### config.mk
export PLATFORM = ihp-sg13g2
export DESIGN_NAME = hls_snn_deadlock_report_ctrl
export DESIGN_NICKNAME = d
export VERILOG_FILES = /design/src/rtl/hls_snn_deadlock_report_ctrl.sv
export SDC_FILE = /design/constraint.sdc
export NUM_CORES = 1
export LEC_CHECK = 0
export BUFFER_PORTS_ARGS = -buffer_cell sg13g2_buf_2
export CAP_MARGIN = 20
export CORE_MARGIN = 22
export CORE_UTILIZATION = 30
export DETAILED_ROUTE_END_ITERATION = 12
export PLACE_DENSITY = 0.44
export SYNTH_ARGS = -nofsm -noshare
export SYNTH_HDL_FRONTEND = slang
export SYNTH_SLANG_ARGS = --single-unit
### constraint.sdc
create_clock -name clock -period 1.75 [get_ports clock]
set_clock_uncertainty 0.1 [all_clocks]
set_input_delay 0.35 -clock clock [delete_from_list [all_inputs] [get_ports clock]]
set_output_delay 0.35 -clock clock [all_outputs]
set_load 0.02 [all_outputs]
### src/rtl/hls_snn_deadlock_report_ctrl.sv
// hls_snn_deadlock_report_ctrl
//
// Purpose:
//   This block consumes the per-instance deadlock monitor `block` outputs of
//   the HLS SNN design. A deadlock is declared only when some monitor has been
//   blocking for THRESH consecutive cycles. Short, transient blocking does not
//   trigger it.
//   During the episode the block accumulates which monitors were involved. It
//   timestamps the start of the episode with a free-running cycle counter.
//   It delivers exactly one report per deadlock over a valid/ready handshake.
//   The sticky `deadlock` flag stays set until `clear` is sampled after the
//   report has been delivered.
//
// Parameters:
//   NUM_MON  number of monitor block inputs (>= 1)
//   THRESH   consecutive blocked cycles needed to declare deadlock (>= 1)
//   CNT_W    width of the cycle counter and of the timestamp
//
// Ports:
//   clock         in   sole clock, all state updates on the rising edge
//   reset         in   synchronous, active-high reset
//   block_sigs    in   per-monitor block indications (bit i = monitor i)
//   clear         in   single-cycle re-arm request after a delivered report
//   report_ready  in   consumer accepts the report
//   report_valid  out  report available
//   report_mask   out  OR of all block_sigs seen during the episode
//   report_cycle  out  cycle counter value at episode start
//   deadlock      out  sticky deadlock flag
module hls_snn_deadlock_report_ctrl #(
  parameter int NUM_MON = 4,
  parameter int THRESH  = 16,
  parameter int CNT_W   = 32
) (
  input  logic               clock,
  input  logic               reset,
  input  logic [NUM_MON-1:0] block_sigs,
  input  logic               clear,
  input  logic               report_ready,
  output logic               report_valid,
  output logic [NUM_MON-1:0] report_mask,
  output logic [CNT_W-1:0]   report_cycle,
  output logic               deadlock
);

  // The persistence counter only has to reach THRESH. The FSM leaves COUNT
  // on that value, so the counter can never wrap.
  localparam int PW = $clog2(THRESH + 1);
  localparam logic [PW-1:0] THRESH_P = PW'(THRESH);

  typedef enum logic [1:0] {
    IDLE   = 2'd0,
    COUNT  = 2'd1,
    REPORT = 2'd2,
    HOLD   = 2'd3
  } state_t;

  state_t             state_reg, state_next;
  logic [CNT_W-1:0]   cyc_cnt_reg;
  logic [PW-1:0]      persist_reg, persist_next;
  logic [NUM_MON-1:0] mask_reg, mask_next;
  logic [CNT_W-1:0]   start_reg, start_next;
  logic [NUM_MON-1:0] report_mask_reg, report_mask_next;
  logic [CNT_W-1:0]   report_cycle_reg, report_cycle_next;

  logic               any_block;
  logic [NUM_MON-1:0] mask_acc;
  logic [PW-1:0]      persist_inc;

  // Only an all-zero vector breaks an episode. Which monitors are blocking
  // may change from cycle to cycle without ending it.
  assign any_block   = |block_sigs;
  assign persist_inc = persist_reg + PW'(1);

  // This is the involvement mask after this cycle's block indications are
  // merged into it.
  for (genvar gi = 0; gi < NUM_MON; gi++) begin : g_mask_acc
    assign mask_acc[gi] = mask_reg[gi] | block_sigs[gi];
  end

  // ---------------------------------------------------------------------------
  // Next-state and datapath logic.
  // The report registers are loaded only when the FSM enters REPORT. They
  // therefore stay stable for the whole handshake, however long it takes.
  // They remain visible until the next episode overwrites them.
  // ---------------------------------------------------------------------------
  always_comb begin
    state_next        = state_reg;
    persist_next      = persist_reg;
    mask_next         = mask_reg;
    start_next        = start_reg;
    report_mask_next  = report_mask_reg;
    report_cycle_next = report_cycle_reg;

    case (state_reg)
      IDLE: begin
        if (clear) begin
          // A clear takes priority over any blocking seen in the same cycle.
          persist_next = '0;
          mask_next    = '0;
        end else if (any_block) begin
          persist_next = PW'(1);
          mask_next    = block_sigs;
          start_next   = cyc_cnt_reg;
          if (THRESH == 1) begin
            // The first blocked edge already satisfies the threshold.
            state_next        = REPORT;
            report_mask_next  = block_sigs;
            report_cycle_next = cyc_cnt_reg;
          end else begin
            state_next = COUNT;
          end
        end
      end

      COUNT: begin
        if (clear || !any_block) begin
          state_next   = IDLE;
          persist_next = '0;
          mask_next    = '0;
        end else begin
          persist_next = persist_inc;
          mask_next    = mask_acc;
          if (persist_inc == THRESH_P) begin
            state_next        = REPORT;
            report_mask_next  = mask_acc;
            report_cycle_next = start_reg;
          end
        end
      end

      REPORT: begin
        // block_sigs and clear are ignored here, so a report is never dropped.
        if (report_ready) begin
          state_next = HOLD;
        end
      end

      HOLD: begin
        if (clear) begin
          state_next   = IDLE;
          persist_next = '0;
          mask_next    = '0;
        end
      end

      default: begin
        state_next   = IDLE;
        persist_next = '0;
        mask_next    = '0;
      end
    endcase
  end

  // ---------------------------------------------------------------------------
  // State and datapath registers.
  // ---------------------------------------------------------------------------
  always_ff @(posedge clock) begin
    if (reset) begin
      state_reg        <= IDLE;
      cyc_cnt_reg      <= '0;
      persist_reg      <= '0;
      mask_reg         <= '0;
      start_reg        <= '0;
      report_mask_reg  <= '0;
      report_cycle_reg <= '0;
    end else begin
      state_reg        <= state_next;
      cyc_cnt_reg      <= cyc_cnt_reg + CNT_W'(1);
      persist_reg      <= persist_next;
      mask_reg         <= mask_next;
      start_reg        <= start_next;
      report_mask_reg  <= report_mask_next;
      report_cycle_reg <= report_cycle_next;
    end
  end

  // The outputs are decoded purely from registered state. This keeps any
  // combinational path from report_ready to report_valid out of the design.
  assign report_valid = (state_reg == REPORT);
  assign deadlock     = (state_reg == REPORT) || (state_reg == HOLD);
  assign report_mask  = report_mask_reg;
  assign report_cycle = report_cycle_reg;

endmodule

# == Word-level counts from Yosys, hierarchy flattened ==
# Cells that the tools add are included.
# totals
in_bits,8
word_cells,52
out_inout_bits,38
mem_bits_ro,0
reg_bits,111
latch_bits,0
mem_count,0
mem_bits_rw,0
# classes
mux,17
shift,0
bitwise,6
n_addsub,2
n_eq_ne,10
reduce_logical,10
div_mod_pow,0
mul,0
order_cmp,0
# op_table
cell,count
$add A32 B1 Y32 const B,1
$mux W5,4
$mux W4,4
$pmux W5 S3,1
$mux W2,6
$pmux W4 S3,1
$reduce_and A3 Y1,3
$ne A2 B2 Y1 const B,4
$pmux W2 S4,1
$ne A3 B3 Y1 const B,2
$add A5 B1 Y5 const B,1
$eq A5 B5 Y1 const B,1
$reduce_and A5 Y1,1
$eq A2 B2 Y1 const B,2
$or A1 B1 Y1,4
$reduce_or A4 Y1,1
$reduce_bool A3 Y1,1
$eq A2 B1 Y1 const B,1
$logic_not A2 Y1,1
$logic_or A1 B1 Y1,2
$not A1 Y1,2
$logic_not A1 Y1,1

# == Depth between registers and ports, before layout ==
# Gate-level depths: netlist (run 1).
# depth
ltp_word,5
ltp_mapped,8

# == Worst setup path before layout (run 1) ==
# Ideal clock, no wire load.
# synth_timing
path_type,in2reg
from,input port block_sigs[2]
to,register report_cycle_reg[17] (netlist: report_cycle[17])
n_path_buf,2
stages,6
slack_ns,0.422
arrival_ns,1.102
path_cell_list,nor4_1 -> or4_1 -> buf_8 -> buf_8 -> o21ai_1 -> a21oi_1
# synth_between
elab_chain_cells,5
# synth_lines
item,line,rtl
from (decl),36,"input logic [NUM_MON-1:0] block_sigs,"
$reduce_or A4 Y1,71,assign any_block = |block_sigs;
$logic_not A1 Y1,116,if (clear || !any_block) begin
$logic_or A1 B1 Y1,116,
$not A1 Y1 (no source line),n/a,
$reduce_and A3 Y1 (no source line),n/a,
to (signal assigned),173,report_cycle_reg <= report_cycle_next;
to (decl),63,"logic [CNT_W-1:0] report_cycle_reg, report_cycle_next;"
# Every way passes these cells.
# A chain may end at the register's enable or synchronous reset.

# == Worst setup path in the final report (run 1) ==
# layout_timing
from,register cyc_cnt_reg[1]
to,register cyc_cnt_reg[19]
# layout_between
elab_chain_cells,1
# layout_lines
item,line,rtl
from (decl),58,logic [CNT_W-1:0] cyc_cnt_reg;
from (signal assigned),168,cyc_cnt_reg <= cyc_cnt_reg + CNT_W'(1);
$add A32 B1 Y32,168,
# Every way passes these cells.

==> impl_metrics.env, run 1 <==
export IMPL_yosysWarningCount=1
export IMPL_clk_latency_ns=0.30
export IMPL_max_freq_mhz=666
export IMPL_ant_nets=0
export IMPL_area_growth_syn_to_layout_pct=20.2
export IMPL_reg2reg_from="cyc_cnt_reg[1]"
export IMPL_relSlewSlack=0.814
export IMPL_wl_per_cell_um=23.5
export IMPL_place_inst=765
export IMPL_cts_resized=1
export IMPL_p_per_area_nw_per_um2=476
export IMPL_avgSynthCellArea_um2=17.1
export IMPL_yosysUniqueCellTypes=31
export IMPL_tritoncts="built"
export IMPL_r2r_cells=5
export IMPL_post_cts_setup_buffers=0
export IMPL_place_hpwl_mm=14.4
export IMPL_pwr_share_clk=0.366
export IMPL_status="finished, violations left"
export IMPL_path_class="register to register"
export IMPL_power_frac_comb=0.029
export IMPL_power_leakage_uw=1.36
export IMPL_grt_max_degree=17
export IMPL_cts_buffers=17
export IMPL_viasPerCell=5.57
export IMPL_synth_seq_cells=111
export IMPL_crit_family="simple AND/OR/NAND/NOR gates"
export IMPL_clockBufferDepth=2
export IMPL_cp_max_fo=7
export IMPL_nets=792
export IMPL_min_period_ns=1.50
export IMPL_wl_mm=18.4
export IMPL_layoutNonFillerInstCount=783
export IMPL_violations="max-fanout violations"
export IMPL_ctsHoldBuffers=0
export IMPL_grt_usage=0.0504
export IMPL_drc=0
export IMPL_first_pass_iters=4
export IMPL_synth_area_um2=9990
export IMPL_path_cells="buf_1 -> and4_1 -> nand3_1 -> nor3_1 -> mux2_1"
export IMPL_portBuffers=45
export IMPL_rsz0062_at_grt="no"
export IMPL_cpMaxStageDelayCell="nand3_1"
export IMPL_dieArea_um2=51300
export IMPL_path_depth=5
export IMPL_swShare=0.148
export IMPL_cts_root_buf="buf_8"
export IMPL_hold_viol=0
export IMPL_core_area_um2=33000
export IMPL_rows=48
export IMPL_htree_levels=4
export IMPL_grt_pass1_wl_mm=30.2
export IMPL_final_core_util=0.364
export IMPL_setup_viol=0
export IMPL_synthTopCellsByArea="dfrbpq_1, a21oi_1, nand2_1"
export IMPL_die_w_um=226
export IMPL_overflow=0
export IMPL_synth_flop_cell="dfrbpq_1"
export IMPL_r2r_end="cyc_cnt_reg[19]"
export IMPL_drv_fanout=1
export IMPL_yosysTopAreaCellShare=0.544
export IMPL_maxSlewViolCount=0
export IMPL_switching_power_uw=848
export IMPL_die_h_um=226
export IMPL_syn_inst=584
export IMPL_fin_crit_sh=0.858
export IMPL_hold_path_class="primary input to register"
export IMPL_antenna_cells=0
export IMPL_final_layout_size_suffix_gt1_frac=0.112
export IMPL_ys_seq_area_frac=0.544
export IMPL_io_pins=46
export IMPL_crit_buf_inv=1
export IMPL_clkSlewWorstSetupHoldPaths_ns=0.03
export IMPL_crit_arrival_ns=1.59
export IMPL_r2r_slack_ns=0.25
export IMPL_vias=4362
export IMPL_maxCapViolCount=0
export IMPL_antenna_found_initial=0
export IMPL_required_ns=1.84
export IMPL_p_int_uw=4870
export IMPL_pwr_share_seq=0.605
export IMPL_cp_startpoint="cyc_cnt_reg[1]"
export IMPL_vdd_ir_drop_max_uv=6060
export IMPL_worstSetupEndpointType="register"
export IMPL_grt_pass1_vias=4738
export IMPL_first_iter_violations=125
export IMPL_cp_endpoint="cyc_cnt_reg[19]"
export IMPL_yosysTopAreaCell="dfrbpq_1"
export IMPL_taps=0
export IMPL_critPathMaxStageDelay_ns=0.29
export IMPL_start_kind="register"
export IMPL_gp_congestion=0.495
export IMPL_cts_sinks=111
export IMPL_start_util=0.303
export IMPL_max_slew_worst_pin_slew_ns=0.467
synth_stat cells, types with 8 or more instances:
master	number
a21o_1	8
a21oi_1	84
buf_1	40
dfrbpq_1	111
inv_1	13
mux2_1	12
nand2_1	77
nand3_1	49
nand4_1	13
nor2_1	32
nor2b_1	14
o21ai_1	42
cell families (layout without fill, tap and decap cells):
group	count (synthesis)	in the layout	synth area share
AO/OA/AOI/OAI	141	141	0.133
flip-flops	111	111	0.544
AND/OR/NAND/NOR	236	236	0.214
multiplexers	12	12	0.0218
other	1	111	0.000727
buffers and inverters	72	161	0.0699
XOR/XNOR	11	11	0.0160
area by class of cell:
type / instances / area (µm²)
sequential: 111 / 5440
inverter: 13 / 70.8
clock inverter: 1 / 5.44
fill: 2141 / 21000
timing repair buffer: 130 / 1090
tie: 111 / 806
clock buffer: 17 / 749
multi-input combinational: 400 / 3860
stage by stage:
step	power (µW)	setup TNS [ns]	setup WS [ns]	hold slack, ns	cell area, µm²
after floorplan	3610	0	0.422	0.178	10800
after global placement	3650	-3.36	-0.127	0.186	11200
after detailed placement	3650	-5.27	-0.200	0.191	11200
after CTS	5770	0	0.216	0.130	12000
after global routing	5890	0	0.0562	0.130	12000
final	5720	0	0.249	0.148	12000
worst reg2reg max path: stages, from the launching register on:
cell and delay [ns]:
dfrbpq_1 0.19, buf_1 0.14, and4_1 0.26, nand3_1 0.30, nor3_1 0.21, mux2_1 0.19
power by group through the flow:
stage / clock [µW] / sequential [µW] / combinational (µW)
CTS: 2150 / 3460 / 165
global placement: 0 / 3490 / 164
global route: 2240 / 3460 / 192
finish: 2090 / 3460 / 167
floorplan: 0 / 3490 / 117
detailed placement: 0 / 3490 / 164
per-layer routing:
layer   track usage  routed length (µm)  part of all wire
Metal4     0.000605                 182            0.0099
Metal5            0                   0                 0
Metal2        0.132               10700              0.58
Metal3       0.0754                7550              0.41
cell usage in the layout (no fill, tap or decap), types with 8 or more instances in the layout:
master,count
a21o_1,8
buf_2,56
inv_1,14
nand2_1,77
dfrbpq_1,111
buf_1,71
nor2b_1,14
mux2_1,12
nand4_1,13
nor2_1,32
tiehi,111
a21oi_1,84
nand3_1,49
o21ai_1,42
buf_16,16
how the worst min path moves through the flow:
| stage | start | to | slack (ns) | cells after the start |
|---|---|---|---|---|
| 6_report | report_ready | state_reg[0] | 0.15 | 3 |
| 5_1_grt | report_ready | state_reg[0] | 0.13 | 3 |
| 4_1_cts | report_ready | state_reg[0] | 0.13 | 3 |
| 3_5_place_dp | start_reg[17] | start_reg[17] | 0.19 | 2 |
| 3_3_place_gp | report_mask[2] | report_mask[2] | 0.19 | 2 |
| 2_1_floorplan | start_reg[0] | start_reg[0] | 0.18 | 2 |
No activity file was read; power rests on OpenSTA's default activity.
==> run 2, diff against run 1 <==
--- a/config.mk
+++ b/config.mk
@@ -7,7 +7,6 @@
 export LEC_CHECK = 0
 export BUFFER_PORTS_ARGS = -buffer_cell sg13g2_buf_2
 export CAP_MARGIN = 20
-export CORE_MARGIN = 22
 export CORE_UTILIZATION = 30
 export DETAILED_ROUTE_END_ITERATION = 12
 export PLACE_DENSITY = 0.44
==> impl_metrics.env, run 2 (synthesized netlist as in run 1, its figures left out) <==
export IMPL_setup_ws_ns=0.221
export IMPL_ant_nets=0
export IMPL_area_growth_syn_to_layout_pct=18.8
export IMPL_grt_pass1_wl_mm=28.7
export IMPL_path_cells="nand4_1 -> nor4_1 -> buf_1 -> buf_1 -> nand3_1 -> a21oi_1"
export IMPL_clk_latency_ns=0.30
export IMPL_crit_family="simple AND/OR/NAND/NOR gates"
export IMPL_wl_mm=17.9
export IMPL_rsz0062_at_grt="no"
export IMPL_portBuffers=45
export IMPL_hold_viol=0
export IMPL_first_iter_violations=158
export IMPL_hold_path_class="primary input to register"
export IMPL_design_area_um2=11900
export IMPL_place_inst=744
export IMPL_required_ns=1.83
export IMPL_maxSlewViolCount=0
export IMPL_grt_max_degree=17
export IMPL_pre_cts_ws_ns=0.0992
export IMPL_vdd_ir_drop_max_uv=10400
export IMPL_timing_critical_path_mode_cell="buf_1"
export IMPL_cts_root_buf="buf_8"
export IMPL_drc=0
export IMPL_crit_arrival_ns=1.61
export IMPL_antenna_cells=0
export IMPL_io_pins=46
export IMPL_nFillCells=2096
export IMPL_power_leakage_uw=1.32
export IMPL_holdPathStages=3
export IMPL_final_layout_size_suffix_gt1_frac=0.112
export IMPL_start_kind="register"
export IMPL_violations="max-fanout violations"
export IMPL_p_per_area_nw_per_um2=481
export IMPL_maxCapViolCount=0
export IMPL_critPathMaxStageDelay_ns=0.24
export IMPL_setup_viol=0
export IMPL_relSlewSlack=0.839
export IMPL_place_hpwl_mm=13.7
export IMPL_r2r_cells=6
export IMPL_max_slew_worst_pin_slew_ns=0.403
export IMPL_worstSetupEndpointType="register"
export IMPL_clkSlewWorstSetupHoldPaths_ns=0.03
export IMPL_crit_buf_inv=2
export IMPL_ctsHoldBuffers=0
export IMPL_antenna_found_initial=0
export IMPL_grt_usage=0.0524
export IMPL_drv_fanout=1
export IMPL_wl_per_cell_um=23.5
export IMPL_path_depth=6
export IMPL_cpMaxStageDelayCell="dfrbpq_1"
export IMPL_gp_congestion=0.449
export IMPL_cts_sinks=111
export IMPL_path_class="register to register"
export IMPL_start_util=0.309
export IMPL_tns_ns=0
export IMPL_min_period_ns=1.53
export IMPL_max_freq_mhz=654
export IMPL_dieArea_um2=47300
export IMPL_nets=771
export IMPL_htree_levels=4
export IMPL_rows=47
export IMPL_cp_max_fo=8
export IMPL_postPlaceCellArea_um2=11100
export IMPL_final_core_util=0.367
export IMPL_first_pass_iters=4
export IMPL_grt_pass1_vias=4456
export IMPL_core_area_um2=32300
export IMPL_layoutNonFillerInstCount=762
export IMPL_tritoncts="built"
export IMPL_status="finished, violations left"
export IMPL_final_cell_mix="dfrbpq_1, tiehi, a21oi_1"
export IMPL_vias=4290
export IMPL_clockBufferDepth=2
export IMPL_overflow=0
export IMPL_fin_crit_sh=0.874
export IMPL_viasPerCell=5.63
export IMPL_die_w_um=217
export IMPL_cts_resized=0
export IMPL_taps=0
export IMPL_die_h_um=217
export IMPL_cts_buffers=17
export IMPL_post_cts_setup_buffers=0
## run 2: tightest hold or removal path, delay by kind of cell
family	cells	cell delay, ns
AO/OA/AOI/OAI	1	0.06
buffers and inverters	1	0.06
AND/OR/NAND/NOR	1	0.03
## run 2: report_power, final
group | internal [µW] | switching (µW)
logic | 37.6 | 112
clock network | 1370 | 726
registers | 3450 | 12.2
total | 4860 | 851
## run 2: worst paths after layout
check                 startpoint               end  slack (ns)
hold reg to reg   report_mask[2]    report_mask[2]        0.19
hold / removal      report_ready      state_reg[0]        0.13
setup / recovery  persist_reg[0]  report_cycle[30]        0.22
setup reg to reg  persist_reg[0]  report_cycle[30]        0.22
## run 2: per-stage QoR
step	total power, µW	hold WS (ns)
floorplan	3610	0.178
CTS	5770	0.107
detailed placement	3650	0.185
global placement	3640	0.181
finish	5710	0.126
global route	5890	0.0919
## run 2: layer usage
metal / part of all wire / vias to the layer above / GRT usage / wire length [µm]
Metal1: - / 2352 / - / -
Metal2: 0.56 / 1891 / 0.131 / 9970
Metal3: 0.43 / 47 / 0.0834 / 7710
Metal4: 0.012 / 0 / 0 / 210
Metal5: 0 / - / 0 / 0
## run 2: layout make-up
cell class / instances / area, µm² / area share
inverters: 13 / 70.8 / 0.00596
flip-flops and latches: 111 / 5440 / 0.458
tie cells: 111 / 806 / 0.0679
clock inverters: 1 / 5.44 / 0.000459
repair buffers: 109 / 953 / 0.0803
clock buffers: 17 / 749 / 0.0631
multi-input cells: 400 / 3840 / 0.324
